This run uses the IHP SG13G2 PDK with a modified .lib file. The gates' delay, capacitance and power values were changed, so the results differ from those of the original IHP SG13G2. The other PDK files (.lef, .gds, wire RC) are unchanged.

### config.mk
export PLATFORM = ihp-sg13g2
export DESIGN_NAME = dcache_ctrl_flat
export DESIGN_NICKNAME = d
export VERILOG_FILES = /design/src/rtl/brisc_pkg.sv /design/src/rtl/dcache_ctrl_if.sv /design/src/rtl/dcache_store.sv /design/src/rtl/dcache_ctrl.sv /design/src/flat_wrapper.sv
export SDC_FILE = /design/constraint.sdc
export NUM_CORES = 1
export LEC_CHECK = 0
export BUFFER_PORTS_ARGS = -buffer_cell sg13g2_buf_2
export CELL_PAD_IN_SITES_DETAIL_PLACEMENT = 1
export CELL_PAD_IN_SITES_GLOBAL_PLACEMENT = 1
export CORE_MARGIN = 30
export CORE_UTILIZATION = 35
export CTS_BUF_LIST = sg13g2_buf_4 sg13g2_buf_8 sg13g2_buf_16
export DETAILED_ROUTE_END_ITERATION = 12
export LIB_FILES = /design/modified/sg13g2_stdcell_typ_1p20V_25C.lib
export PLACE_DENSITY_LB_ADDON = 0.1
export SETUP_SLACK_MARGIN = 0.1
export SYNTH_ARGS = -nofsm -noshare
export SYNTH_HDL_FRONTEND = slang
export SYNTH_HIERARCHICAL = 1
export SYNTH_SLANG_ARGS = --single-unit
### constraint.sdc
create_clock -name clk -period 4.75 [get_ports clk]
set_input_delay 0.95 -clock clk [delete_from_list [all_inputs] [get_ports clk]]
set_output_delay 0.95 -clock clk [all_outputs]
set_load 0.02 [all_outputs]
### src/rtl/brisc_pkg.sv
// brisc_pkg: shared types and data-cache geometry for the brisc core
package brisc_pkg;
  typedef enum logic {BYTE, WORD} mem_size_e;
  typedef enum logic [1:0] {IDLE, WRITEBACK, FILL} dcache_state_e;
  typedef enum logic [1:0] {WR_NONE, WR_FILL, WR_MERGE, WR_CLEAN} dcache_wr_e;
  localparam int DCACHE_LINES = 4;
  localparam int DCACHE_LINE_BITS = 128;
  localparam int DCACHE_ADDR_BITS = 32;
  localparam int DCACHE_WORD_BITS = 32;
  localparam int DCACHE_OFF_BITS = $clog2(DCACHE_LINE_BITS / 8);
  localparam int DCACHE_IDX_BITS = $clog2(DCACHE_LINES);
  localparam int DCACHE_TAG_BITS = DCACHE_ADDR_BITS - DCACHE_IDX_BITS - DCACHE_OFF_BITS;
endpackage

### src/rtl/dcache_ctrl_if.sv
// dcache_ctrl_if: pipeline request and line-wide memory port of the data cache
interface dcache_ctrl_if import brisc_pkg::*; #(
  parameter int ADDR_BITS = DCACHE_ADDR_BITS,
  parameter int WORD_BITS = DCACHE_WORD_BITS,
  parameter int LINE_BITS = DCACHE_LINE_BITS
) ();
  logic                 req_valid_in;
  logic                 req_we_in;
  mem_size_e            req_size_in;
  logic [ADDR_BITS-1:0] addr_in;
  logic [WORD_BITS-1:0] wdata_in;
  logic [WORD_BITS-1:0] rdata_out;
  logic                 busy_out;
  logic                 mem_req_out;
  logic                 mem_we_out;
  logic [ADDR_BITS-1:0] mem_addr_out;
  logic [LINE_BITS-1:0] mem_wdata_out;
  logic                 mem_ready_in;
  logic [LINE_BITS-1:0] mem_rdata_in;
  modport master (
    output req_valid_in, req_we_in, req_size_in, addr_in, wdata_in, mem_ready_in, mem_rdata_in,
    input  rdata_out, busy_out, mem_req_out, mem_we_out, mem_addr_out, mem_wdata_out
  );
  modport slave (
    input  req_valid_in, req_we_in, req_size_in, addr_in, wdata_in, mem_ready_in, mem_rdata_in,
    output rdata_out, busy_out, mem_req_out, mem_we_out, mem_addr_out, mem_wdata_out
  );
endinterface

### src/rtl/dcache_store.sv
// dcache_store: tag/valid/dirty/data arrays with one read port and one write port
module dcache_store import brisc_pkg::*; #(
  parameter int NUM_LINES = DCACHE_LINES,
  parameter int LINE_BITS = DCACHE_LINE_BITS,
  parameter int WORD_BITS = DCACHE_WORD_BITS,
  parameter int OFF_BITS  = DCACHE_OFF_BITS,
  parameter int IDX_BITS  = DCACHE_IDX_BITS,
  parameter int TAG_BITS  = DCACHE_TAG_BITS
) (
  input  logic                 clk,
  input  logic                 reset,
  input  logic [IDX_BITS-1:0]  rd_idx_i,
  output logic                 rd_valid_o,
  output logic                 rd_dirty_o,
  output logic [TAG_BITS-1:0]  rd_tag_o,
  output logic [LINE_BITS-1:0] rd_line_o,
  input  dcache_wr_e           wr_op_i,
  input  logic [IDX_BITS-1:0]  wr_idx_i,
  input  logic [TAG_BITS-1:0]  wr_tag_i,
  input  logic [LINE_BITS-1:0] wr_line_i,
  input  logic [OFF_BITS-1:0]  wr_off_i,
  input  mem_size_e            wr_size_i,
  input  logic [WORD_BITS-1:0] wr_wdata_i
);
  logic [NUM_LINES-1:0] valid_q, dirty_q;
  logic [TAG_BITS-1:0]  tag_q  [NUM_LINES];
  logic [LINE_BITS-1:0] data_q [NUM_LINES];
  logic [LINE_BITS-1:0] merged;
  assign rd_valid_o = valid_q[rd_idx_i];
  assign rd_dirty_o = dirty_q[rd_idx_i];
  assign rd_tag_o   = tag_q[rd_idx_i];
  assign rd_line_o  = data_q[rd_idx_i];
  // Store data merged into the addressed line: aligned word or single byte
  always_comb begin
    merged = data_q[wr_idx_i];
    if (wr_size_i == WORD) merged[{wr_off_i[OFF_BITS-1:2], 5'b0} +: WORD_BITS] = wr_wdata_i;
    else merged[{wr_off_i, 3'b0} +: 8] = wr_wdata_i[7:0];
  end
  // Line status bits: a fill installs a clean valid line, a merge dirties it, a writeback cleans it
  always_ff @(posedge clk or posedge reset) begin
    if (reset) begin
      valid_q <= '0;
      dirty_q <= '0;
    end else if (wr_op_i == WR_FILL) begin
      valid_q[wr_idx_i] <= 1'b1;
      dirty_q[wr_idx_i] <= 1'b0;
    end else if (wr_op_i == WR_MERGE) dirty_q[wr_idx_i] <= 1'b1;
    else if (wr_op_i == WR_CLEAN) dirty_q[wr_idx_i] <= 1'b0;
  end
  // Tag and data arrays are not reset; valid bits guard them
  always_ff @(posedge clk) begin
    if (wr_op_i == WR_FILL) begin
      tag_q[wr_idx_i]  <= wr_tag_i;
      data_q[wr_idx_i] <= wr_line_i;
    end else if (wr_op_i == WR_MERGE) data_q[wr_idx_i] <= merged;
  end
endmodule

### src/rtl/dcache_ctrl.sv
// dcache_ctrl: direct-mapped write-back data cache with miss FSM and line memory port
module dcache_ctrl import brisc_pkg::*; #(
  parameter int NUM_LINES = DCACHE_LINES,
  parameter int LINE_BITS = DCACHE_LINE_BITS,
  parameter int ADDR_BITS = DCACHE_ADDR_BITS,
  parameter int WORD_BITS = DCACHE_WORD_BITS
) (
  input logic         clk,
  input logic         reset,
  dcache_ctrl_if.slave bus
);
  localparam int OFF_BITS = $clog2(LINE_BITS / 8);
  localparam int IDX_BITS = $clog2(NUM_LINES);
  localparam int TAG_BITS = ADDR_BITS - IDX_BITS - OFF_BITS;
  dcache_state_e        state_q, state_d;
  dcache_wr_e           wr_op;
  logic [TAG_BITS-1:0]  miss_tag_q, addr_tag, rd_tag;
  logic [IDX_BITS-1:0]  miss_idx_q, addr_idx, rd_idx;
  logic [OFF_BITS-1:0]  addr_off;
  logic [LINE_BITS-1:0] rd_line;
  logic                 rd_valid, rd_dirty, hit;
  assign addr_tag = bus.addr_in[ADDR_BITS-1 -: TAG_BITS];
  assign addr_idx = bus.addr_in[OFF_BITS +: IDX_BITS];
  assign addr_off = bus.addr_in[OFF_BITS-1:0];
  assign rd_idx   = (state_q == IDLE) ? addr_idx : miss_idx_q;
  assign hit      = (state_q == IDLE) & bus.req_valid_in & rd_valid & (rd_tag == addr_tag);
  assign bus.rdata_out = !hit ? '0
                       : (bus.req_size_in == BYTE) ? {{(WORD_BITS-8){1'b0}}, rd_line[{addr_off, 3'b0} +: 8]}
                       : rd_line[{addr_off[OFF_BITS-1:2], 5'b0} +: WORD_BITS];
  assign bus.busy_out = !reset & ((state_q != IDLE) | (bus.req_valid_in & !hit));
  dcache_store #(
    .NUM_LINES(NUM_LINES), .LINE_BITS(LINE_BITS), .WORD_BITS(WORD_BITS),
    .OFF_BITS(OFF_BITS), .IDX_BITS(IDX_BITS), .TAG_BITS(TAG_BITS)
  ) u_store (
    .clk(clk), .reset(reset),
    .rd_idx_i(rd_idx), .rd_valid_o(rd_valid), .rd_dirty_o(rd_dirty), .rd_tag_o(rd_tag), .rd_line_o(rd_line),
    .wr_op_i(wr_op), .wr_idx_i(rd_idx), .wr_tag_i(miss_tag_q), .wr_line_i(bus.mem_rdata_in),
    .wr_off_i(addr_off), .wr_size_i(bus.req_size_in), .wr_wdata_i(bus.wdata_in)
  );
  // State register and miss-address latch, captured in the cycle the miss is seen
  always_ff @(posedge clk or posedge reset) begin
    if (reset) begin
      state_q    <= IDLE;
      miss_tag_q <= '0;
      miss_idx_q <= '0;
    end else begin
      state_q <= state_d;
      if ((state_q == IDLE) & bus.req_valid_in & !hit) begin
        miss_tag_q <= addr_tag;
        miss_idx_q <= addr_idx;
      end
    end
  end
  // Next state, array write and memory-port drive; victim data is read live since nothing writes it mid-writeback
  always_comb begin
    state_d           = state_q;
    wr_op             = WR_NONE;
    bus.mem_req_out   = 1'b0;
    bus.mem_we_out    = 1'b0;
    bus.mem_addr_out  = '0;
    bus.mem_wdata_out = '0;
    case (state_q)
      IDLE: begin
        if (bus.req_valid_in & !hit) state_d = (rd_valid & rd_dirty) ? WRITEBACK : FILL;
        else if (hit & bus.req_we_in) wr_op = WR_MERGE;
      end
      WRITEBACK: begin
        bus.mem_req_out   = 1'b1;
        bus.mem_we_out    = 1'b1;
        bus.mem_addr_out  = {rd_tag, miss_idx_q, {OFF_BITS{1'b0}}};
        bus.mem_wdata_out = rd_line;
        if (bus.mem_ready_in) begin
          wr_op   = WR_CLEAN;
          state_d = FILL;
        end
      end
      FILL: begin
        bus.mem_req_out  = 1'b1;
        bus.mem_addr_out = {miss_tag_q, miss_idx_q, {OFF_BITS{1'b0}}};
        if (bus.mem_ready_in) begin
          wr_op   = WR_FILL;
          state_d = IDLE;
        end
      end
      default: state_d = IDLE;
    endcase
  end
endmodule

### src/flat_wrapper.sv
// flat-port wrapper written by rule: the top's interface ports become plain ports
module dcache_ctrl_flat import brisc_pkg::*;
#(
  parameter int NUM_LINES = DCACHE_LINES,
  parameter int LINE_BITS = DCACHE_LINE_BITS,
  parameter int ADDR_BITS = DCACHE_ADDR_BITS,
  parameter int WORD_BITS = DCACHE_WORD_BITS
)
  (clk, reset, bus_req_valid_in, bus_req_we_in, bus_req_size_in, bus_addr_in, bus_wdata_in, bus_mem_ready_in, bus_mem_rdata_in, bus_rdata_out, bus_busy_out, bus_mem_req_out, bus_mem_we_out, bus_mem_addr_out, bus_mem_wdata_out);
  dcache_ctrl_if #(.ADDR_BITS(ADDR_BITS), .WORD_BITS(WORD_BITS), .LINE_BITS(LINE_BITS)) bus_i ();
  input logic clk;
  input logic reset;
  input wire logic [$bits(bus_i.req_valid_in)-1:0] bus_req_valid_in;
  input wire logic [$bits(bus_i.req_we_in)-1:0] bus_req_we_in;
  input wire logic [$bits(bus_i.req_size_in)-1:0] bus_req_size_in;
  input wire logic [$bits(bus_i.addr_in)-1:0] bus_addr_in;
  input wire logic [$bits(bus_i.wdata_in)-1:0] bus_wdata_in;
  input wire logic [$bits(bus_i.mem_ready_in)-1:0] bus_mem_ready_in;
  input wire logic [$bits(bus_i.mem_rdata_in)-1:0] bus_mem_rdata_in;
  output wire logic [$bits(bus_i.rdata_out)-1:0] bus_rdata_out;
  output wire logic [$bits(bus_i.busy_out)-1:0] bus_busy_out;
  output wire logic [$bits(bus_i.mem_req_out)-1:0] bus_mem_req_out;
  output wire logic [$bits(bus_i.mem_we_out)-1:0] bus_mem_we_out;
  output wire logic [$bits(bus_i.mem_addr_out)-1:0] bus_mem_addr_out;
  output wire logic [$bits(bus_i.mem_wdata_out)-1:0] bus_mem_wdata_out;
  assign bus_i.req_valid_in = bus_req_valid_in;
  assign bus_i.req_we_in = bus_req_we_in;
  assign bus_i.req_size_in = bus_req_size_in;
  assign bus_i.addr_in = bus_addr_in;
  assign bus_i.wdata_in = bus_wdata_in;
  assign bus_i.mem_ready_in = bus_mem_ready_in;
  assign bus_i.mem_rdata_in = bus_mem_rdata_in;
  assign bus_rdata_out = bus_i.rdata_out;
  assign bus_busy_out = bus_i.busy_out;
  assign bus_mem_req_out = bus_i.mem_req_out;
  assign bus_mem_we_out = bus_i.mem_we_out;
  assign bus_mem_addr_out = bus_i.mem_addr_out;
  assign bus_mem_wdata_out = bus_i.mem_wdata_out;
  dcache_ctrl #(.NUM_LINES(NUM_LINES), .LINE_BITS(LINE_BITS), .ADDR_BITS(ADDR_BITS), .WORD_BITS(WORD_BITS)) u_core (.clk(clk), .reset(reset), .bus(bus_i));
endmodule
### ihp-sg13g2_excerpts/config.mk
# Some lines of ihp-sg13g2/config.mk
# A value set with ?= is a default, which the design's own settings replace.
export DONT_USE_CELLS += \
sg13g2_lgcp_1 \
sg13g2_sighold \
sg13g2_slgcp_1 \
sg13g2_dfrbp_2
export CORE_MARGIN ?= 17.5
export PLACE_DENSITY ?= 0.65
export MIN_ROUTING_LAYER    ?= Metal2
export MAX_ROUTING_LAYER    ?= Metal5
### ihp-sg13g2_excerpts/tech.lef
# Some lines of ihp-sg13g2/lef/sg13g2_tech.lef
LAYER Metal1
  TYPE ROUTING ;
  DIRECTION HORIZONTAL ;
  PITCH 0.42 ;
  WIDTH 0.16 ;
END Metal1
LAYER Metal2
  TYPE ROUTING ;
  DIRECTION VERTICAL ;
  PITCH 0.48 ;
  WIDTH 0.20 ;
END Metal2
LAYER Metal3
  TYPE ROUTING ;
  DIRECTION HORIZONTAL ;
  PITCH 0.42 ;
  WIDTH 0.20 ;
END Metal3
LAYER Metal4
  TYPE ROUTING ;
  DIRECTION VERTICAL ;
  PITCH 0.48 ;
  WIDTH 0.20 ;
END Metal4
LAYER Metal5
  TYPE ROUTING ;
  DIRECTION HORIZONTAL ;
  PITCH 0.42 ;
  WIDTH 0.20 ;
END Metal5
# Some lines of ihp-sg13g2/lef/sg13g2_stdcell.lef
SITE CoreSite
  CLASS CORE ;
  SIZE 0.48 BY 3.78 ;
END CoreSite
### ihp-sg13g2_excerpts/setRC.tcl
# Some lines of ihp-sg13g2/setRC.tcl
# kohm/um and pF/um, for estimates until the routed wires are extracted.
set_layer_rc -layer Metal2 -resistance 2.53519E-03 -capacitance 1.69121E-04
set_layer_rc -layer Metal3 -resistance 1.54329E-03 -capacitance 1.82832E-04
set_layer_rc -layer Metal4 -resistance 6.31424E-04 -capacitance 1.66454E-04
set_layer_rc -layer Metal5 -resistance 6.84051E-04 -capacitance 8.57431E-05
set_wire_rc -signal -resistance 2.07259E-03 -capacitance 1.73072E-04
set_wire_rc -clock -resistance 2.48603E-03 -capacitance 1.44812E-04
### ihp-sg13g2_excerpts/modified/cells.lib
/* Modified .lib (not the original IHP SG13G2 values) */
/* An excerpt, not the whole library; the values are the modified ones that the flow read. Cells:
   for some kinds of gate, the type with the most instances after synthesis (run 1). Some cells of
   the worst setup path after layout (run 1) are included. Delay tables are given for some arcs of
   that path, cut to the rows and columns near its slews and loads. Where several tables fit an
   arc's edges, the slowest sets its delay; tables that set no delay on this path are left out.
   Further tables are examples, with their first few index points only. Other cells, attributes and
   tables are omitted. */
/* /design/modified/sg13g2_stdcell_typ_1p20V_25C.lib (modified) */
library (sg13g2_stdcell_typ_1p20V_25C) {
  delay_model : table_lookup;
  capacitive_load_unit (1,pf);
  leakage_power_unit : "1pW";
  time_unit : "1ns";
  voltage_unit : "1V";
  nom_voltage : 1.2;
  power_lut_template (POWER_7x7ds1) {
    variable_1 : input_transition_time;
    variable_2 : total_output_net_capacitance;
  }
  lu_table_template (TIMING_DELAY_7x7ds1) {
    variable_1 : input_net_transition;
    variable_2 : total_output_net_capacitance;
  }
  power_lut_template (passive_POWER_7x1ds1) {
    variable_1 : input_transition_time;
  }
  cell (sg13g2_a221oi_1) {
    area : 14.5152;
    cell_leakage_power : 277.827;
    pin (Y) {
      direction : "output";
      function : "!((A1*A2)+(B1*B2)+C1)";
      timing () {
        related_pin : "A1";
        timing_sense : negative_unate;
        timing_type : combinational;
        cell_rise (TIMING_DELAY_7x7ds1) {
          index_1 ("0.0186, 0.0966");
          index_2 ("0.001, 0.0234");
          values ( \
            "0.0875678, 0.252027", \
            "0.110812, 0.276996" \
          );
        }
      }
    }
    pin (A1) {
      direction : "input";
      capacitance : 0.00293688;
    }
    pin (A2) {
      direction : "input";
      capacitance : 0.00297245;
    }
    pin (B1) {
      direction : "input";
      capacitance : 0.00289528;
    }
    pin (B2) {
      direction : "input";
      capacitance : 0.00299038;
    }
    pin (C1) {
      direction : "input";
      capacitance : 0.00282734;
    }
  }
  cell (sg13g2_and2_1) {
    area : 9.072;
    cell_leakage_power : 181.645;
    pin (X) {
      direction : "output";
      function : "(A*B)";
      timing () {
        related_pin : "A";
        timing_sense : positive_unate;
        timing_type : combinational;
        cell_rise (TIMING_DELAY_7x7ds1) {
          index_1 ("0.0186, 0.0966");
          index_2 ("0.001, 0.0234");
          values ( \
            "0.0483972, 0.0986099", \
            "0.0718957, 0.122819" \
          );
        }
      }
    }
    pin (A) {
      direction : "input";
      capacitance : 0.00183064;
    }
    pin (B) {
      direction : "input";
      capacitance : 0.00182601;
    }
  }
  cell (sg13g2_buf_1) {
    area : 7.2576;
    pin (X) {
      direction : "output";
      function : "A";
      timing () {
        related_pin : "A";
        timing_sense : positive_unate;
        timing_type : combinational;
        cell_fall (TIMING_DELAY_7x7ds1) {
          index_1 ("0.174, 0.3294, 0.6408");
          index_2 ("0.001, 0.0234");
          values ( \
            "0.1128, 0.174906", \
            "0.142016, 0.20821", \
            "0.180477, 0.253881" \
          );
        }
      }
    }
    pin (A) {
      direction : "input";
      capacitance : 0.00237656;
    }
  }
  cell (sg13g2_buf_2) {
    area : 9.072;
    cell_leakage_power : 167.021;
    pin (X) {
      direction : "output";
      function : "A";
      timing () {
        related_pin : "A";
        timing_sense : positive_unate;
        timing_type : combinational;
        cell_fall (TIMING_DELAY_7x7ds1) {
          index_1 ("0.0186, 0.0966, 0.174");
          index_2 ("0.0468, 0.078");
          values ( \
            "0.131148, 0.168745", \
            "0.171359, 0.209048", \
            "0.19892, 0.236773" \
          );
        }
      }
    }
    pin (A) {
      direction : "input";
      capacitance : 0.00275022;
    }
  }
  cell (sg13g2_buf_8) {
    area : 23.5872;
    pin (X) {
      direction : "output";
      function : "A";
      timing () {
        related_pin : "A";
        timing_sense : positive_unate;
        timing_type : combinational;
        cell_rise (TIMING_DELAY_7x7ds1) {
          index_1 ("0.0966, 0.174, 0.3294");
          index_2 ("0.001, 0.1872");
          values ( \
            "0.100236, 0.179434", \
            "0.126555, 0.207854", \
            "0.164613, 0.250687" \
          );
        }
      }
    }
    pin (A) {
      direction : "input";
      capacitance : 0.00899407;
    }
  }
  cell (sg13g2_dfrbpq_1) {
    area : 48.9888;
    cell_leakage_power : 658.566;
    pin (Q) {
      direction : "output";
      function : "IQ";
      timing () {
        related_pin : "CLK";
        timing_sense : non_unate;
        timing_type : rising_edge;
        cell_rise (TIMING_DELAY_7x7ds1) {
          index_1 ("0.0186, 0.0966, 0.174");
          index_2 ("0.001, 0.0234");
          values ( \
            "0.129739, 0.183891", \
            "0.160923, 0.215553", \
            "0.182228, 0.236757" \
          );
        }
      }
    }
    pin (CLK) {
      direction : "input";
      capacitance : 0.00216035;
      internal_power () {
        rise_power (passive_POWER_7x1ds1) {
          index_1 ("0.0186, 0.0966");
          values ( \
            "0.0123724, 0.0119398" \
          );
        }
      }
    }
    pin (D) {
      direction : "input";
      capacitance : 0.0011073;
    }
    pin (RESET_B) {
      direction : "input";
      capacitance : 0.00396759;
    }
    ff (IQ,IQN) {
      clear : "RESET_B'";
      clocked_on : "CLK";
      next_state : "D";
    }
  }
  cell (sg13g2_inv_1) {
    area : 5.4432;
    cell_leakage_power : 61.7431;
    pin (Y) {
      direction : "output";
      function : "!(A)";
      timing () {
        related_pin : "A";
        timing_sense : negative_unate;
        timing_type : combinational;
        cell_rise (TIMING_DELAY_7x7ds1) {
          index_1 ("0.0186, 0.0966, 0.174");
          index_2 ("0.001, 0.0234");
          values ( \
            "0.020976, 0.0865948", \
            "0.0406301, 0.129927", \
            "0.0504485, 0.164251" \
          );
        }
      }
    }
    pin (A) {
      direction : "input";
      capacitance : 0.00289612;
    }
  }
  cell (sg13g2_mux2_1) {
    area : 18.144;
    cell_leakage_power : 243.876;
    pin (X) {
      direction : "output";
      function : "(!S*A0)+(S*A1)";
      internal_power () {
        related_pin : "S";
        rise_power (POWER_7x7ds1) {
          index_1 ("0.0186, 0.0966");
          index_2 ("0.001, 0.0234");
          values ( \
            "0.00962138, 0.0100248", \
            "0.00952456, 0.00990753" \
          );
        }
      }
    }
    pin (A0) {
      direction : "input";
      capacitance : 0.00208541;
    }
    pin (A1) {
      direction : "input";
      capacitance : 0.00216346;
    }
    pin (S) {
      direction : "input";
      capacitance : 0.00378773;
    }
  }
  cell (sg13g2_mux4_1) {
    area : 38.1024;
    pin (X) {
      direction : "output";
      function : "(A0*(!S0*!S1))+(A1*(S0*!S1))+(A2*(!S0*S1))+(A3*(S0*S1))";
      timing () {
        related_pin : "S0";
        timing_sense : negative_unate;
        timing_type : combinational;
        when : "(A2 * !A3 * S1)";
        cell_fall (TIMING_DELAY_7x7ds1) {
          index_1 ("0.0186, 0.0966, 0.174");
          index_2 ("0.001, 0.0234, 0.039");
          values ( \
            "0.206525, 0.292326, 0.334965", \
            "0.248494, 0.334145, 0.376899", \
            "0.275266, 0.360824, 0.403114" \
          );
        }
      }
    }
    pin (A0) {
      direction : "input";
      capacitance : 0.0020868;
    }
    pin (A1) {
      direction : "input";
      capacitance : 0.00206981;
    }
    pin (A2) {
      direction : "input";
      capacitance : 0.00208579;
    }
    pin (A3) {
      direction : "input";
      capacitance : 0.00213211;
    }
    pin (S0) {
      direction : "input";
      capacitance : 0.00618659;
    }
    pin (S1) {
      direction : "input";
      capacitance : 0.00376354;
    }
  }
  cell (sg13g2_nand2_1) {
    area : 7.2576;
    cell_leakage_power : 158.429;
    pin (Y) {
      direction : "output";
      function : "!(A*B)";
    }
    pin (A) {
      direction : "input";
      capacitance : 0.00251076;
    }
    pin (B) {
      direction : "input";
      capacitance : 0.00259096;
    }
  }
  cell (sg13g2_nand3_1) {
    area : 9.072;
    pin (Y) {
      direction : "output";
      function : "!(A*B*C)";
      timing () {
        related_pin : "B";
        timing_sense : negative_unate;
        timing_type : combinational;
        cell_fall (TIMING_DELAY_7x7ds1) {
          index_1 ("0.174, 0.3294");
          index_2 ("0.001, 0.0234");
          values ( \
            "0.109938, 0.290257", \
            "0.136278, 0.351721" \
          );
        }
      }
    }
    pin (A) {
      direction : "input";
      capacitance : 0.0025054;
    }
    pin (B) {
      direction : "input";
      capacitance : 0.00261826;
    }
    pin (C) {
      direction : "input";
      capacitance : 0.00259188;
    }
  }
  cell (sg13g2_nor2b_1) {
    area : 9.072;
    cell_leakage_power : 212.321;
    pin (Y) {
      direction : "output";
      function : "!(A+!B_N)";
      timing () {
        related_pin : "A";
        timing_sense : negative_unate;
        timing_type : combinational;
        cell_rise (TIMING_DELAY_7x7ds1) {
          index_1 ("0.0186, 0.0966");
          index_2 ("0.0234, 0.039");
          values ( \
            "0.156322, 0.240178", \
            "0.189125, 0.273088" \
          );
        }
      }
    }
    pin (A) {
      direction : "input";
      capacitance : 0.00271884;
    }
    pin (B_N) {
      direction : "input";
      capacitance : 0.00210731;
    }
  }
  cell (sg13g2_o21ai_1) {
    area : 9.072;
    cell_leakage_power : 183.628;
    pin (Y) {
      direction : "output";
      function : "!((A1+A2)*B1)";
      timing () {
        related_pin : "A1";
        timing_sense : negative_unate;
        timing_type : combinational;
        cell_rise (TIMING_DELAY_7x7ds1) {
          index_1 ("0.0186, 0.0966");
          index_2 ("0.001, 0.0234");
          values ( \
            "0.0568153, 0.190083", \
            "0.0810461, 0.217627" \
          );
        }
      }
      internal_power () {
        related_pin : "B1";
        rise_power (POWER_7x7ds1) {
          index_1 ("0.0186, 0.0966, 0.174");
          index_2 ("0.001, 0.0234");
          values ( \
            "0.00177792, 0.00231708", \
            "0.00161691, 0.00206929", \
            "0.00177258, 0.00191743" \
          );
        }
      }
    }
    pin (A1) {
      direction : "input";
      capacitance : 0.00262981;
    }
    pin (A2) {
      direction : "input";
      capacitance : 0.00260567;
    }
    pin (B1) {
      direction : "input";
      capacitance : 0.00250351;
    }
  }
  cell (sg13g2_or2_1) {
    area : 9.072;
    cell_leakage_power : 122.938;
    pin (X) {
      direction : "output";
      function : "(A+B)";
      timing () {
        related_pin : "A";
        timing_sense : positive_unate;
        timing_type : combinational;
        cell_rise (TIMING_DELAY_7x7ds1) {
          index_1 ("0.0186, 0.0966, 0.174");
          index_2 ("0.001, 0.0234");
          values ( \
            "0.0411477, 0.0893089", \
            "0.0682772, 0.11682", \
            "0.0857728, 0.134951" \
          );
        }
      }
    }
    pin (A) {
      direction : "input";
      capacitance : 0.00239469;
    }
    pin (B) {
      direction : "input";
      capacitance : 0.00222821;
    }
  }
  cell (sg13g2_tiehi) {
    area : 7.2576;
    cell_leakage_power : 95.8091;
    pin (L_HI) {
      direction : "output";
      function : "1";
    }
  }
  cell (sg13g2_xnor2_1) {
    area : 14.5152;
    cell_leakage_power : 222.034;
    pin (Y) {
      direction : "output";
      function : "!(A^B)";
      timing () {
        related_pin : "A";
        timing_sense : non_unate;
        timing_type : combinational;
        cell_rise (TIMING_DELAY_7x7ds1) {
          index_1 ("0.0186, 0.0966");
          index_2 ("0.001, 0.0234");
          values ( \
            "0.0533082, 0.182687", \
            "0.080299, 0.214211" \
          );
        }
      }
    }
    pin (A) {
      direction : "input";
      capacitance : 0.00505961;
    }
    pin (B) {
      direction : "input";
      capacitance : 0.00457948;
    }
  }
}
# results with the modified .lib
# Use of the excerpt's cells after synthesis (run 1)
# synth_cell_usage
cell	n	area_um2
dfrbpq_1	654	32038.7
mux2_1	523	9489.3
mux4_1	340	12954.8
o21ai_1	278	2522.0
nand2_1	260	1887.0
and2_1	138	1251.9
buf_2	119	1079.6
inv_1	94	511.7
a221oi_1	87	1262.8
buf_8	86	2028.5
buf_1	70	508.0
nor2b_1	51	462.7
xnor2_1	17	246.8
or2_1	14	127.0
nand3_1	8	72.6
tiehi	1	7.3
other types (22)	395	4946.5
total	3135	71397.1

# Worst setup path after layout (run 1), arc by arc
# With extracted wires. A load is pins plus wire; the timer also models wire resistance, so a delay can differ from the table's value at that load.
# layout_path_start
kind	input-to-output
input_arrival_ns	0.9500
# layout_arcs
cell	arc	edge_in_out	input_wire_delay_ns	input_slew_ns	output_load_pF	cell_delay_ns	t_out_ns
buf_2	A to X	rise to rise	0.0002	0.0004	0.0079	0.0618	1.0120
mux2_2	A1 to X	rise to rise	0.0001	0.0285	0.0883	0.2420	1.2540
buf_8	A to X	rise to rise	0.0051	0.1996	0.0651	0.1605	1.4197
buf_1	A to X	rise to rise	0.0016	0.0540	0.0156	0.1152	1.5364
mux4_1	S0 to X	rise to fall	0.0001	0.0766	0.0121	0.2802	1.8167
xnor2_1	A to Y	fall to rise	0.0002	0.0695	0.0044	0.0907	1.9075
nand4_1	C to Y	rise to fall	0.0000	0.0673	0.0198	0.2809	2.1885
buf_1	A to X	fall to fall	0.0007	0.2779	0.0100	0.1584	2.3476
nor4_2	D to Y	fall to rise	0.0001	0.0499	0.0192	0.1695	2.5172
nand3_1	B to Y	rise to fall	0.0003	0.2095	0.0038	0.1398	2.6572
buf_2	A to X	fall to fall	0.0000	0.0941	0.0522	0.1753	2.8326
buf_4	A to X	fall to fall	0.0025	0.0953	0.0835	0.1658	3.0009
nor2b_1	A to Y	fall to rise	0.0007	0.0855	0.0381	0.2629	3.2644
buf_2	A to X	rise to rise	0.0018	0.3010	0.0253	0.1995	3.4658
# layout_path_end
arrival_ns	3.4663
t_required_ns	3.8000
slack_ns	0.3337

# results with the modified .lib
==> results.txt, run 1 <==
The final period utilization works out to 0.930. In this run the clock root is driven by a sg13g2_buf_16. For the max-fanout violation count, the log shows 1. Counting every instance in the synthesized netlist gives 3135. The worst hold path belongs to the class reg -> reg. The most frequent cell on the critical path is sg13g2_buf_2. The worst-case reg-to-reg path depth was 19.

Pin placement for this block handled 393 I/O pins. In this run the critical register-to-register path is launched from u_core/state_q[1]. The first routing iteration left 1463 violations. The final layout contains 4538 nets.

TritonCTS built the clock tree. Floorplan die width: 512 um. The total power divided by cell area was 321 nW/um^2; the critical-path maximum fanout was 8. Via count of the first global-routing pass: 30.5k. The worst setup path is captured at a primary output.

Endpoint of the worst register-to-register path: u_core/u_store/data_q[0][21]. Derived from the worst setup path, the maximum achievable clock frequency is 226 MHz. At the pin with the least slew margin, the transition time is 0.794 ns. The biggest cell delay along the critical path works out to 0.28 ns.

Hold repair after CTS inserted 0 buffers. Summed over all nets, the half-perimeter wirelength after detailed placement is 182000 um. The run gives 0.412 as the utilization of the core after routing.

Counting tap cells, the placed design contains a total of 4239 instances. The total length of routed Metal3 wires was 105000 um. The longest clock path from root to sink contains 3 buffers. The remaining max-slew budget at the tightest pin is 0.683. Summed over all nets, wire length on Metal4 after detailed routing comes to 4320 um.

The share of synthesized area occupied by flip-flops and latches is 0.449. The number of different library cells used by synthesis comes to 38. Final critical path time including I/O delays and setup: 4.42 ns.

Sorting the synthesized cells by area gives the leading types as sg13g2_dfrbpq_1 (45%), sg13g2_mux4_1 (18%), sg13g2_mux2_1 (13%). For this block, the routed nets add up to 217000 um of wire. The antenna diode count came out at 0.

The via count of the routed design was 28.2k. The starting density of the core is 0.352, and the fraction of post-synthesis cell area in the top cell type by area is 0.449. The initialized floorplan defines 119 standard-cell rows. The worst hold path depth was 2; the post-detailed-route wirelength per cell was 49.9 um. Before antenna repair, the detailed router went through 4 iterations. Between clock sinks in the finished design, the worst skew comes to 0.0187 ns. The die area was 262000 sq um; the die outline height was 512 um. At the later pin of the worst-skew pair, clock insertion delay measures 0.40 ns. For flop-to-flop paths, the worst setup slack is 1.07 ns. The initial antenna violation count is 3. The logs give 0 for the global route total overflow and 0 for the final number of max-transition violations.

The area growth from synthesis to layout came out at 17.1%. The analysis attributes to cell leakage a power of 12200 nW. The logs give 0 for the final count of hold timing violations and 0 for the final number of setup-violating endpoints.

The worst-case IR drop observed on VDD is 3670 uV. TritonCTS created 99 clock buffers. The fraction of layout instances using a drive strength above 1 is 0.169, and the data required time at the worst endpoint is 3.80 ns. The cell type with the highest aggregate area in the netlist is sg13g2_dfrbpq_1. The run finished, with violations left. The worst setup path is launched from a primary input. Excluding fillers, the count of instances in the completed layout stands at 4353.

Setup repair after global routing left no endpoint under its margin. The average via count per standard cell was 6.47. The mapped netlist covers 71400 sq um. During placement, the flow inserted port buffers numbering 388. The tools report the count of H-tree levels built during CTS as 4. Entering global routing, the biggest net connects 17 pins. Once detail routing completed, the nets flagged for antenna violations numbered 0. For this run, the leading register cell type out of synthesis is sg13g2_dfrbpq_1. After detailed routing, the number of remaining DRC violations is 0.

The signal on the critical path passes through buf_2, mux2_2, buf_8, buf_1, mux4_1, xnor2_1, nand4_1, buf_1, nor4_2, nand3_1, buf_2, buf_4, nor2b_1, buf_2. For this design, the sink count on the clock tree is 654. Data on the critical path arrives at its endpoint at 3.47 ns. The yosys synthesis warning count came out at 5. For hold timing, the worst endpoint is u_core/u_store/dirty_q[3]. After clock tree synthesis, the clock-pin slew on the worst setup and hold paths is 0.02 ns. The tool flagged a number of max-cap violations equal to 0.

Summed over all failing endpoints, the final setup total negative slack is 0 ns. The run gives 108000 um as the routed length on Metal2. The critical path is of the in -> out type.

The core area came out at 203000 sq um. The final reports fail on max-fanout violations. Routability-driven placement finished with a final weighted congestion of 0.550. The start point of the worst hold path is u_core/u_store/dirty_q[3]. The cell with the largest stage delay on the worst path is sg13g2_mux4_1. The mean post-synth cell area was 22.8 sq um. The wire length of the first global-routing pass is 295000 um, and the number of synthesized register bits is 654. The flow inserted 0 tap cells. Total track usage: 0.104.
through the flow:
step	instance area, sq um	hold WS [ns]	setup WS (ns)	power, mW
2_1_floorplan	75900	0.209	1.04	18.1
3_3_place_gp	78500	0.222	0.0136	20.6
3_5_place_dp	78500	0.222	0.0559	20.7
4_1_cts	83600	0.229	0.147	26.9
5_1_grt	83600	0.242	0.161	27.9
6_report	83600	0.226	0.334	26.8
layer usage:
layer / GRT usage / vias up / share of wire
Metal5: 0.000306 / - / 0.00077
Metal2: 0.236 / 13600 / 0.50
Metal3: 0.183 / 390 / 0.48
Metal1: - / 14200 / -
Metal4: 0.00236 / 2 / 0.020
report_power, final:
part	switching [mW]	internal [mW]
clock	1.73	4.49
combinational	3.11	4.00
sequential	1.13	12.4
total	5.97	20.8
cell usage after synthesis (6+ instances only):
cell	n
sg13g2_a21oi_2	61
sg13g2_nor3_1	42
sg13g2_nand2b_1	31
sg13g2_a221oi_1	87
sg13g2_o21ai_1	278
sg13g2_buf_16	10
sg13g2_a21o_1	8
sg13g2_nand2_1	260
sg13g2_mux4_1	340
sg13g2_a21oi_1	32
sg13g2_inv_1	94
sg13g2_buf_2	119
sg13g2_nor2_2	7
sg13g2_buf_8	86
sg13g2_and2_1	138
sg13g2_a22oi_1	37
sg13g2_dfrbpq_1	654
sg13g2_buf_4	88
sg13g2_nand3_1	8
sg13g2_xnor2_1	17
sg13g2_nor2_1	37
sg13g2_or2_1	14
sg13g2_mux2_1	523
sg13g2_buf_1	70
sg13g2_nor4_1	6
sg13g2_nor2b_1	51
sg13g2_xor2_1	9
area by class of cell:
cell class,count,area (sq um)
fillers,13100,119000
tie cells,620,4500
repair buffers,859,7950
inverters,94,512
clock buffers,114,5140
multi-input cells,2012,33500
flip-flops and latches,654,32000
worst max-delay path by stage:
| stage | cells after the start | start | end |
|---|---|---|---|
| detailed placement | 13 | bus_addr_in[4] | bus_rdata_out[0] |
| global placement | 13 | bus_addr_in[4] | bus_rdata_out[0] |
| floorplan | 12 | bus_addr_in[4] | bus_rdata_out[11] |
| finish | 14 | bus_addr_in[4] | bus_rdata_out[20] |
| global route | 14 | bus_addr_in[5] | bus_rdata_out[24] |
| CTS | 14 | bus_addr_in[4] | bus_rdata_out[24] |
state kept, by name, summed over array words and instances (netlist names):
register	flops
u_core/miss_tag_q	26
u_core/state_q	2
u_core/u_store/tag_q	104
u_core/u_store/dirty_q	4
u_core/u_store/data_q	512
u_core/u_store/valid_q	4
u_core/miss_idx_q	2
timing repair:
action                                  4_1_cts  5_1_grt
setup buffers                                 0        0
gates resized for setup                       1        1
endpoints found under the setup margin        2       10
cells in the final DEF, fill, tap and decap left out, drive strengths merged, types with 8 or more instances in the layout:
cell type  count
inv           94
mux2         523
mux4         340
and2         138
nor3          42
or2           14
nor2          44
nand3          8
nor2b         54
tiehi        616
a221oi        87
a21o           8
xnor2         17
buf          973
dfrbpq       654
a21oi         93
nand2b        31
nand2        265
o21ai        278
xor2           9
a22oi         37
worst max-delay path, delay by kind of cell:
kind,cells,cell delay [ns]
xor+xnor,1,0.09
buf+inv,7,1.05
mux,2,0.52
simple gates,4,0.85
logic make-up (layout without fill, tap and decap cells):
family	count (synthesis)	count (layout)	synth area share
compound gates	503	503	0.0765
xor+xnor	26	26	0.00529
buf+inv	467	1067	0.0821
flops	654	654	0.449
mux	863	863	0.314
other cells	2	620	0.000203
simple gates	620	620	0.0728
(Power assumes the default switching activity.)
==> run 2, diff against run 1 <==
--- a/config.mk
+++ b/config.mk
@@ -14,6 +14,7 @@
 export DETAILED_ROUTE_END_ITERATION = 12
 export LIB_FILES = /design/modified/sg13g2_stdcell_typ_1p20V_25C.lib
 export PLACE_DENSITY_LB_ADDON = 0.1
+export RECOVER_POWER = 50
 export SETUP_SLACK_MARGIN = 0.1
 export SYNTH_ARGS = -nofsm -noshare
 export SYNTH_HDL_FRONTEND = slang
# results with the modified .lib
==> run 2 against run 1 <==
Effect of this change:
- the flow still finishes with violations (max-fanout violations)
- cell count is the same
- non-clock buffer count stayed put
- worst hold slack barely moved
- fmax shrank 2.5%
- sequential power hardly changed
- setup slack worse by 0.11 ns
- register-to-register slack worse by 0.44 ns
- critical path depth shrank 1
- power shrank 0.25%
- clock skew is 0.0012 ns higher
- largest cell class unchanged
==> results.txt, run 2 (synthesis results as in run 1) <==
The tools report the starting density of the core as 0.352. The cell at the root of the clock tree was sg13g2_buf_16. For the clock network latency to the later pin of the worst-skew pair, the log shows 0.40 ns.

For the number of iterations in the first detailed-routing pass, the log shows 5. The run gives 203000 sq um as the core area. Setup repair after global routing left no endpoint under its margin.

The run gives 0.236 as the Metal2 track demand over resource in global routing. The clock passes through at most 3 buffers. The accumulated negative setup slack was 0 ns. Setup violations remaining at the end of the flow were counted as 0. On the final layout, the worst hold slack is 0.227 ns. Routed wire length on Metal4: 3910 um. Static timing analysis puts the maximum clock frequency at 221 MHz.

Clock-pin slew was measured on the worst setup and hold paths at 0.02 ns. The antenna diode count is 0. The HPWL after detailed placement is 182000 um. After detailed placement, the design holds a cell count of 4239. Across all layers, the routed design uses 28.3k vias.

Floorplan die width: 512 um. For flop-to-flop paths, the worst setup slack is 0.63 ns. The logic depth of the worst path, buffers included was 13; the TritonCTS buffer count was 99.

The fraction of layout instances using a drive strength above 1 is 0.123. The worst setup path is of the in -> out kind. Total wirelength of the detailed-routed design: 217000 um. The die is 512 um tall.

In this run the critical register-to-register path is captured at u_core/u_store/data_q[2][16]. Ranked by flip-flop count, first place goes to u_core/u_store/data_q. The final reports fail on max-fanout violations. The clock arrives with 0.0199 ns of skew. For the worst flop-to-flop path, the logic depth is 19.

The number of flip-flops under the largest register name was 512. The tools report the total number of placement rows as 119. For the finished layout, the period the worst path requires is 4.53 ns.

The origin of the worst setup path was bus_addr_in[4]. For the final design area excluding fillers, the log shows 82900 sq um. In the routed design, unresolved DRC markers number 0. The commonest non-fill, non-tap cell in the layout was sg13g2_dfrbpq_1. For this floorplan the total number of well-tap instances is 0. The tools report the final count of hold timing violations as 0. The cell with the largest stage delay on the worst path is sg13g2_mux4_1.

Type of origin of the critical path: a primary input. Dividing the detail-routed via count by the number of cells gives 6.49. The Metal3 usage is 0.183, and the routability congestion estimate is 0.550. The total track usage came out at 0.104. The most heavily used metal layer in global routing was Metal2. At the end of the flow, the number of nets in the layout was 4538.

Among the stages of the critical path, the cell type that occurs most often is sg13g2_buf_1. The tools report the initial antenna violation count as 3. The tools report the critical register-to-register path startpoint as u_core/state_q[1]. TritonCTS built the clock tree. The number of DRC violations after detailed-routing iteration 0 is 1393. The run gives 393 as the total I/O pin count. The actual transition at the worst max-transition pin was 0.755 ns; the worst slack at placement was 0.0559 ns. The wire length of the first global-routing pass was 295000 um; the global routing Metal4 resource utilization was 0.00236. In the layout the commonest cells are sg13g2_dfrbpq_1 (654), sg13g2_tiehi (616), sg13g2_mux2_1 (522). The class of the most critical hold timing path was reg -> reg. Max-cap violations in this run came to 0. In this run the cell area measured after placement is 78500 sq um.

For the final number of max-transition violations, the log shows 0. In the final layout, the registers with the most flip-flops are u_core/u_store/data_q (512), u_core/u_store/tag_q (104), u_core/miss_tag_q (26). For this run, the number of standard cells in the final layout without fillers is 4353. For the residual antenna-violating net count after detailed routing, the log shows 0. The via count of the first global-routing pass is 30.5k, and the biggest cell delay along the critical path is 0.33 ns.

The run finished, with violations left. After detailed routing, the average wire length per cell comes to 49.9 um. Area growth from synthesis to layout: 16.1%.

STA classifies the critical path endpoint as a primary output. Across the VDD grid, the largest voltage drop is 3660 uV. STA puts the critical path data arrival time at 3.58 ns. Total power for the finished layout comes to 26.8 mW. The remaining max-slew budget at the tightest pin came out at 0.699. The tools report the utilization of the core after routing as 0.409. STA puts the critical path data required time at 3.80 ns. Final period utilization: 0.953. The die area came out at 262000 sq um.

The critical-path maximum fanout is 8. The critical path contains buffers and inverters numbering 6 combined. The leakage component of the power was 12200 nW; the global route total overflow was 0. After detailed routing, the wire length on Metal2 is 108000 um.

Dividing total power by cell area gives a power density of 323 nW/um^2. Post-CTS timing repair inserted 0 buffers for setup. Buffers placed on the I/O ports in this run total 388. For the maximum number of pins on one net before global-route repair, the log shows 17. Grouping stages by cell kind, the critical path spends the most delay in buffers and inverters.

CTS built an H-tree with a depth of 4. The total length of routed Metal3 wires came out at 105000 um. The end of the critical path is bus_rdata_out[0]. The tree built by TritonCTS fans out to 654 sinks. The critical path goes through buf_2, mux2_2, buf_1, buf_8, buf_1, buf_1, mux4_1, mux4_1, mux2_1, mux2_1, nor2_1, nor3_1, buf_2. The logs give 1 for the max-fanout violation count and 0.222 ns for the final setup slack of the worst path.
run 2: worst min-delay path by stage:
stage                                     end  slack (ns)                 startpoint  cells after the start
floorplan           u_core/u_store/dirty_q[1]        0.21  u_core/u_store/dirty_q[1]                      2
global placement    u_core/u_store/dirty_q[0]        0.22  u_core/u_store/dirty_q[0]                      2
CTS                 u_core/u_store/dirty_q[3]        0.23  u_core/u_store/dirty_q[3]                      2
global route        u_core/u_store/dirty_q[3]        0.24  u_core/u_store/dirty_q[3]                      2
finish              u_core/u_store/dirty_q[3]        0.23  u_core/u_store/dirty_q[3]                      2
detailed placement  u_core/u_store/dirty_q[3]        0.22  u_core/u_store/dirty_q[3]                      2
run 2: layout make-up:
| type | instances | area, sq um |
|---|---|---|
| flip-flops and latches | 654 | 32000 |
| inverters | 94 | 512 |
| tie cells | 620 | 4500 |
| repair buffers | 859 | 7370 |
| fillers | 13200 | 120000 |
| multi-input cells | 2012 | 33400 |
| clock buffers | 114 | 5140 |
run 2: power by group:
| group | switching (mW) | internal, mW | total, mW |
|---|---|---|---|
| combinational | 3.09 | 3.95 | 7.04 |
| clock | 1.73 | 4.49 | 6.23 |
| sequential | 1.13 | 12.4 | 13.5 |
| total | 5.95 | 20.8 | 26.8 |
run 2: timing repair:
item                       in CTS  in global routing
resized for setup               1                  1
hold buffers                    0                  0
gates cloned                    0                  0
setup endpoints to repair       2                 10
hold endpoints to repair        0                  0
run 2: tightest hold or removal path, delay by kind of cell (launching register included):
kind | cells | cell delay (ns)
compound gates | 2 | 0.05
flops | 1 | 0.14
run 2: routing by layer:
layer,share of wire,up-vias
Metal1,-,14200
Metal2,0.50,13700
Metal3,0.48,372
Metal4,0.018,8
Metal5,0.0010,-
==> run 3, diff against run 2 <==
==> constraint.sdc (replaced) <==
create_clock -name clk -period 5.2 [get_ports clk]
set_input_delay 1.04 -clock clk [delete_from_list [all_inputs] [get_ports clk]]
set_output_delay 1.04 -clock clk [all_outputs]
set_load 0.02 [all_outputs]
# results with the modified .lib
==> run 3 against run 2 <==
Effect of this change:
- the run still ends with max-fanout violations unresolved
- clock-buffer cell count stayed put
- wire length is 1.1% lower
- global-route usage is 0.11 points lower
- sequential share of layout area is 0.32 points higher
- non-clock buffer count is 38 lower
- sequential power is 9% lower
- combinational power is 9.1% lower
- critical path type unchanged
- largest power group unchanged
==> results.txt, run 3 (synthesis results as in run 1) <==
Cell with the largest stage delay on the worst path: sg13g2_mux4_1. Using the TritonRoute via totals, the vias-per-cell ratio works out to 6.49. The tools report the number of max-capacitance violations reported as 0. The endpoint type of the worst setup path was a primary output.

Register clock-pin slew on the reported worst setup and hold paths: 0.03 ns. The fraction of layout instances using a drive strength above 1 came out at 0.111. The critical-path maximum fanout works out to 8. The core area was 203000 sq um. The remaining max-slew budget at the tightest pin was 0.727. The final reports fail on max-fanout violations. Origin of the worst setup path: bus_addr_in[4]. TritonCTS built the clock tree. The actual transition at the worst max-transition pin came out at 0.686 ns.

Setup repair after global routing left no endpoint under its margin. The largest single stage delay on the critical path is 0.35 ns. The total track usage was 0.103. For the number of hold buffers added after CTS, the log shows 0. The maximum number of pins on one net before global-route repair was 17. The final number of max-transition violations was 0. Final routed DRC violation total: 0. The path class of the tightest hold or removal check is reg -> reg. The cell at the root of the clock tree was sg13g2_buf_16.

Summing all flip-flop and latch instances after layout gives 32000 sq um. The commonest non-fill, non-tap cell in the layout is sg13g2_dfrbpq_1. The total power divided by cell area was 296 nW/um^2; the setup clock skew after layout was 0.0115 ns. For this block, the initial DRC count from the detailed router was 1631.

The max-fanout violation count was 1; the upper clock frequency limit was 202 MHz. Final count of hold timing violations: 0. The worst register-to-register path begins at u_core/state_q[1]. The run gives 33400 sq um as the footprint of the multi-input gates.

Floorplan die width: 512 um. The logs give 0 for the residual antenna-violating net count after detailed routing and 30.3k for the via count of the first global-routing pass. The register bank with the most flops is u_core/u_store/data_q.

The analysis attributes to cell leakage a power of 12300 nW. The switching part of the total was 0.224. Walking the worst path, the cells encountered are buf_1, mux2_1, buf_1, buf_8, buf_8, buf_1, buf_2, mux4_1, mux4_1, mux2_1, mux2_1, nor2_1, nor3_1, buf_2. Relative to the synthesized area, the layout overhead comes to 15.2%. After routing, the total negative slack on setup checks comes to 0 ns.

The congestion estimate from routability-driven global placement came to 0.557. Summed over all layers, the routed wires come to 215000 um. Once detailed placement completed, the half-perimeter wirelength came to 179000 um.

The first global-routing pass estimated 292000 um of wire. The starting density of the core came out at 0.352. The run finished, with violations left. The final total power is 24.4 mW, and the relative contribution of sequential cells to total power is 0.504.

For this run, the detailed router's first-pass iteration total came to 5. Clock tree synthesis inserted a total of 99 buffers. Count of input and output buffers: 388. The die is 512 um tall.

The logs give 119 for the total number of placement rows and 5050 uV for the worst ir drop on vdd. The net switching power of the design was 5.45 mW. Fill cells in the final layout number 13.3k.

The post-detailed-route wirelength per cell is 49.7 um, and the total I/O pin count is 393. The number of flip-flops under the largest register name came out at 512. The later pin in the worst-skew pair is clocked with a latency of 0.40 ns. Die area: 262000 sq um. The tools report the via count of the routed design as 28.0k. The post-CTS resize count came out at 0. The internal power of the cells totals 18.9 mW. The endpoint arrival time on the critical path came out at 3.90 ns.

For this run the aggregate overflow at the end of global routing stands at 0. The run gives 4 as the count of H-tree levels built during CTS. The run gives 0.263 as the power share of the combinational group.

The largest registers in the layout are u_core/u_store/data_q (512), u_core/u_store/tag_q (104), u_core/miss_tag_q (26). The critical path start-end classification was in -> out. The final period utilization works out to 0.951. The net total in the final layout was 4500.

In the layout the commonest cells are sg13g2_dfrbpq_1 (654), sg13g2_tiehi (616), sg13g2_buf_1 (523), sg13g2_mux2_1 (523), sg13g2_mux4_1 (340). The worst setup path is launched from a primary input. The logs give 0.233 for the portion of total power attributed to the clock network and 3 for the number of buffers between clock root and the deepest sink.

The final critical path time including I/O delays and setup was 4.94 ns. In this run the most critical hold path is launched from u_core/u_store/dirty_q[3]. Setup violations remaining at the end of the flow were counted as 0.

The initial antenna violation count was 1; the number of tap cells inserted was 0. For this design, the sink count on the clock tree is 654. The tools report the data required time at the worst endpoint as 4.16 ns.
==> run 3: repair_timing <==
action	CTS	global route
endpoints found under the setup margin	0	12
setup buffers	0	3
hold endpoints to repair	0	0
==> run 3: worst paths after layout <==
path,cells after the start,slack [ns],to
max in group asynchronous,5,3.50,u_core/miss_tag_q[2]
min,2,0.23,u_core/u_store/dirty_q[3]
max reg2reg,16,0.74,u_core/u_store/data_q[2][103]
max,14,0.26,bus_rdata_out[6]
min reg2reg,2,0.23,u_core/u_store/dirty_q[3]
min in group asynchronous,2,0.94,u_core/state_q[1]
==> run 3: metal layers <==
layer	vias to the layer above	wire [um]	track usage
Metal2	13500	108000	0.236
Metal3	369	102000	0.179
Metal4	4	4330	0.00222
Metal5	-	178	0.000319
Metal1	14100	-	-
==> run 3: cell type report <==
cell class | instances | share of cell area
Antenna cell | 3 | 0.000199
Clock buffer | 114 | 0.0625
Inverter | 94 | 0.00622
Multi-Input combinational cell | 2012 | 0.407
Sequential cell | 654 | 0.390
Tie cell | 620 | 0.0547
Timing Repair Buffer | 821 | 0.0801
==> run 3: worst max-delay path: cells and delay by family <==
| family | cells | cell delay (ns) |
|---|---|---|
| buffers and inverters | 7 | 1.39 |
| multiplexers | 5 | 1.22 |
| AND/OR/NAND/NOR | 2 | 0.24 |
==> run 3: through the flow <==
stage / setup slack, ns / area, sq um / instances / util / hold slack, ns
2_1_floorplan: 1.31 / 75900 / 3753 / - / 0.209
3_3_place_gp: 0.195 / 77500 / 4198 / 0.382 / 0.218
3_5_place_dp: 0.156 / 77500 / 4198 / 0.382 / 0.221
4_1_cts: 0.142 / 82600 / 4312 / 0.407 / 0.228
5_1_grt: 0.109 / 82200 / 4315 / 0.405 / 0.240
6_report: 0.256 / 82200 / 4318 / 0.405 / 0.232
==> run 3: power groups by stage <==
stage | registers (mW) | clock network [mW] | logic [mW]
6_report | 12.3 | 5.68 | 6.40
5_1_grt | 12.5 | 5.89 | 6.87
4_1_cts | 12.3 | 5.72 | 6.44
3_5_place_dp | 12.4 | 0 | 6.40
3_3_place_gp | 12.3 | 0 | 6.35
2_1_floorplan | 11.9 | 0 | 4.66
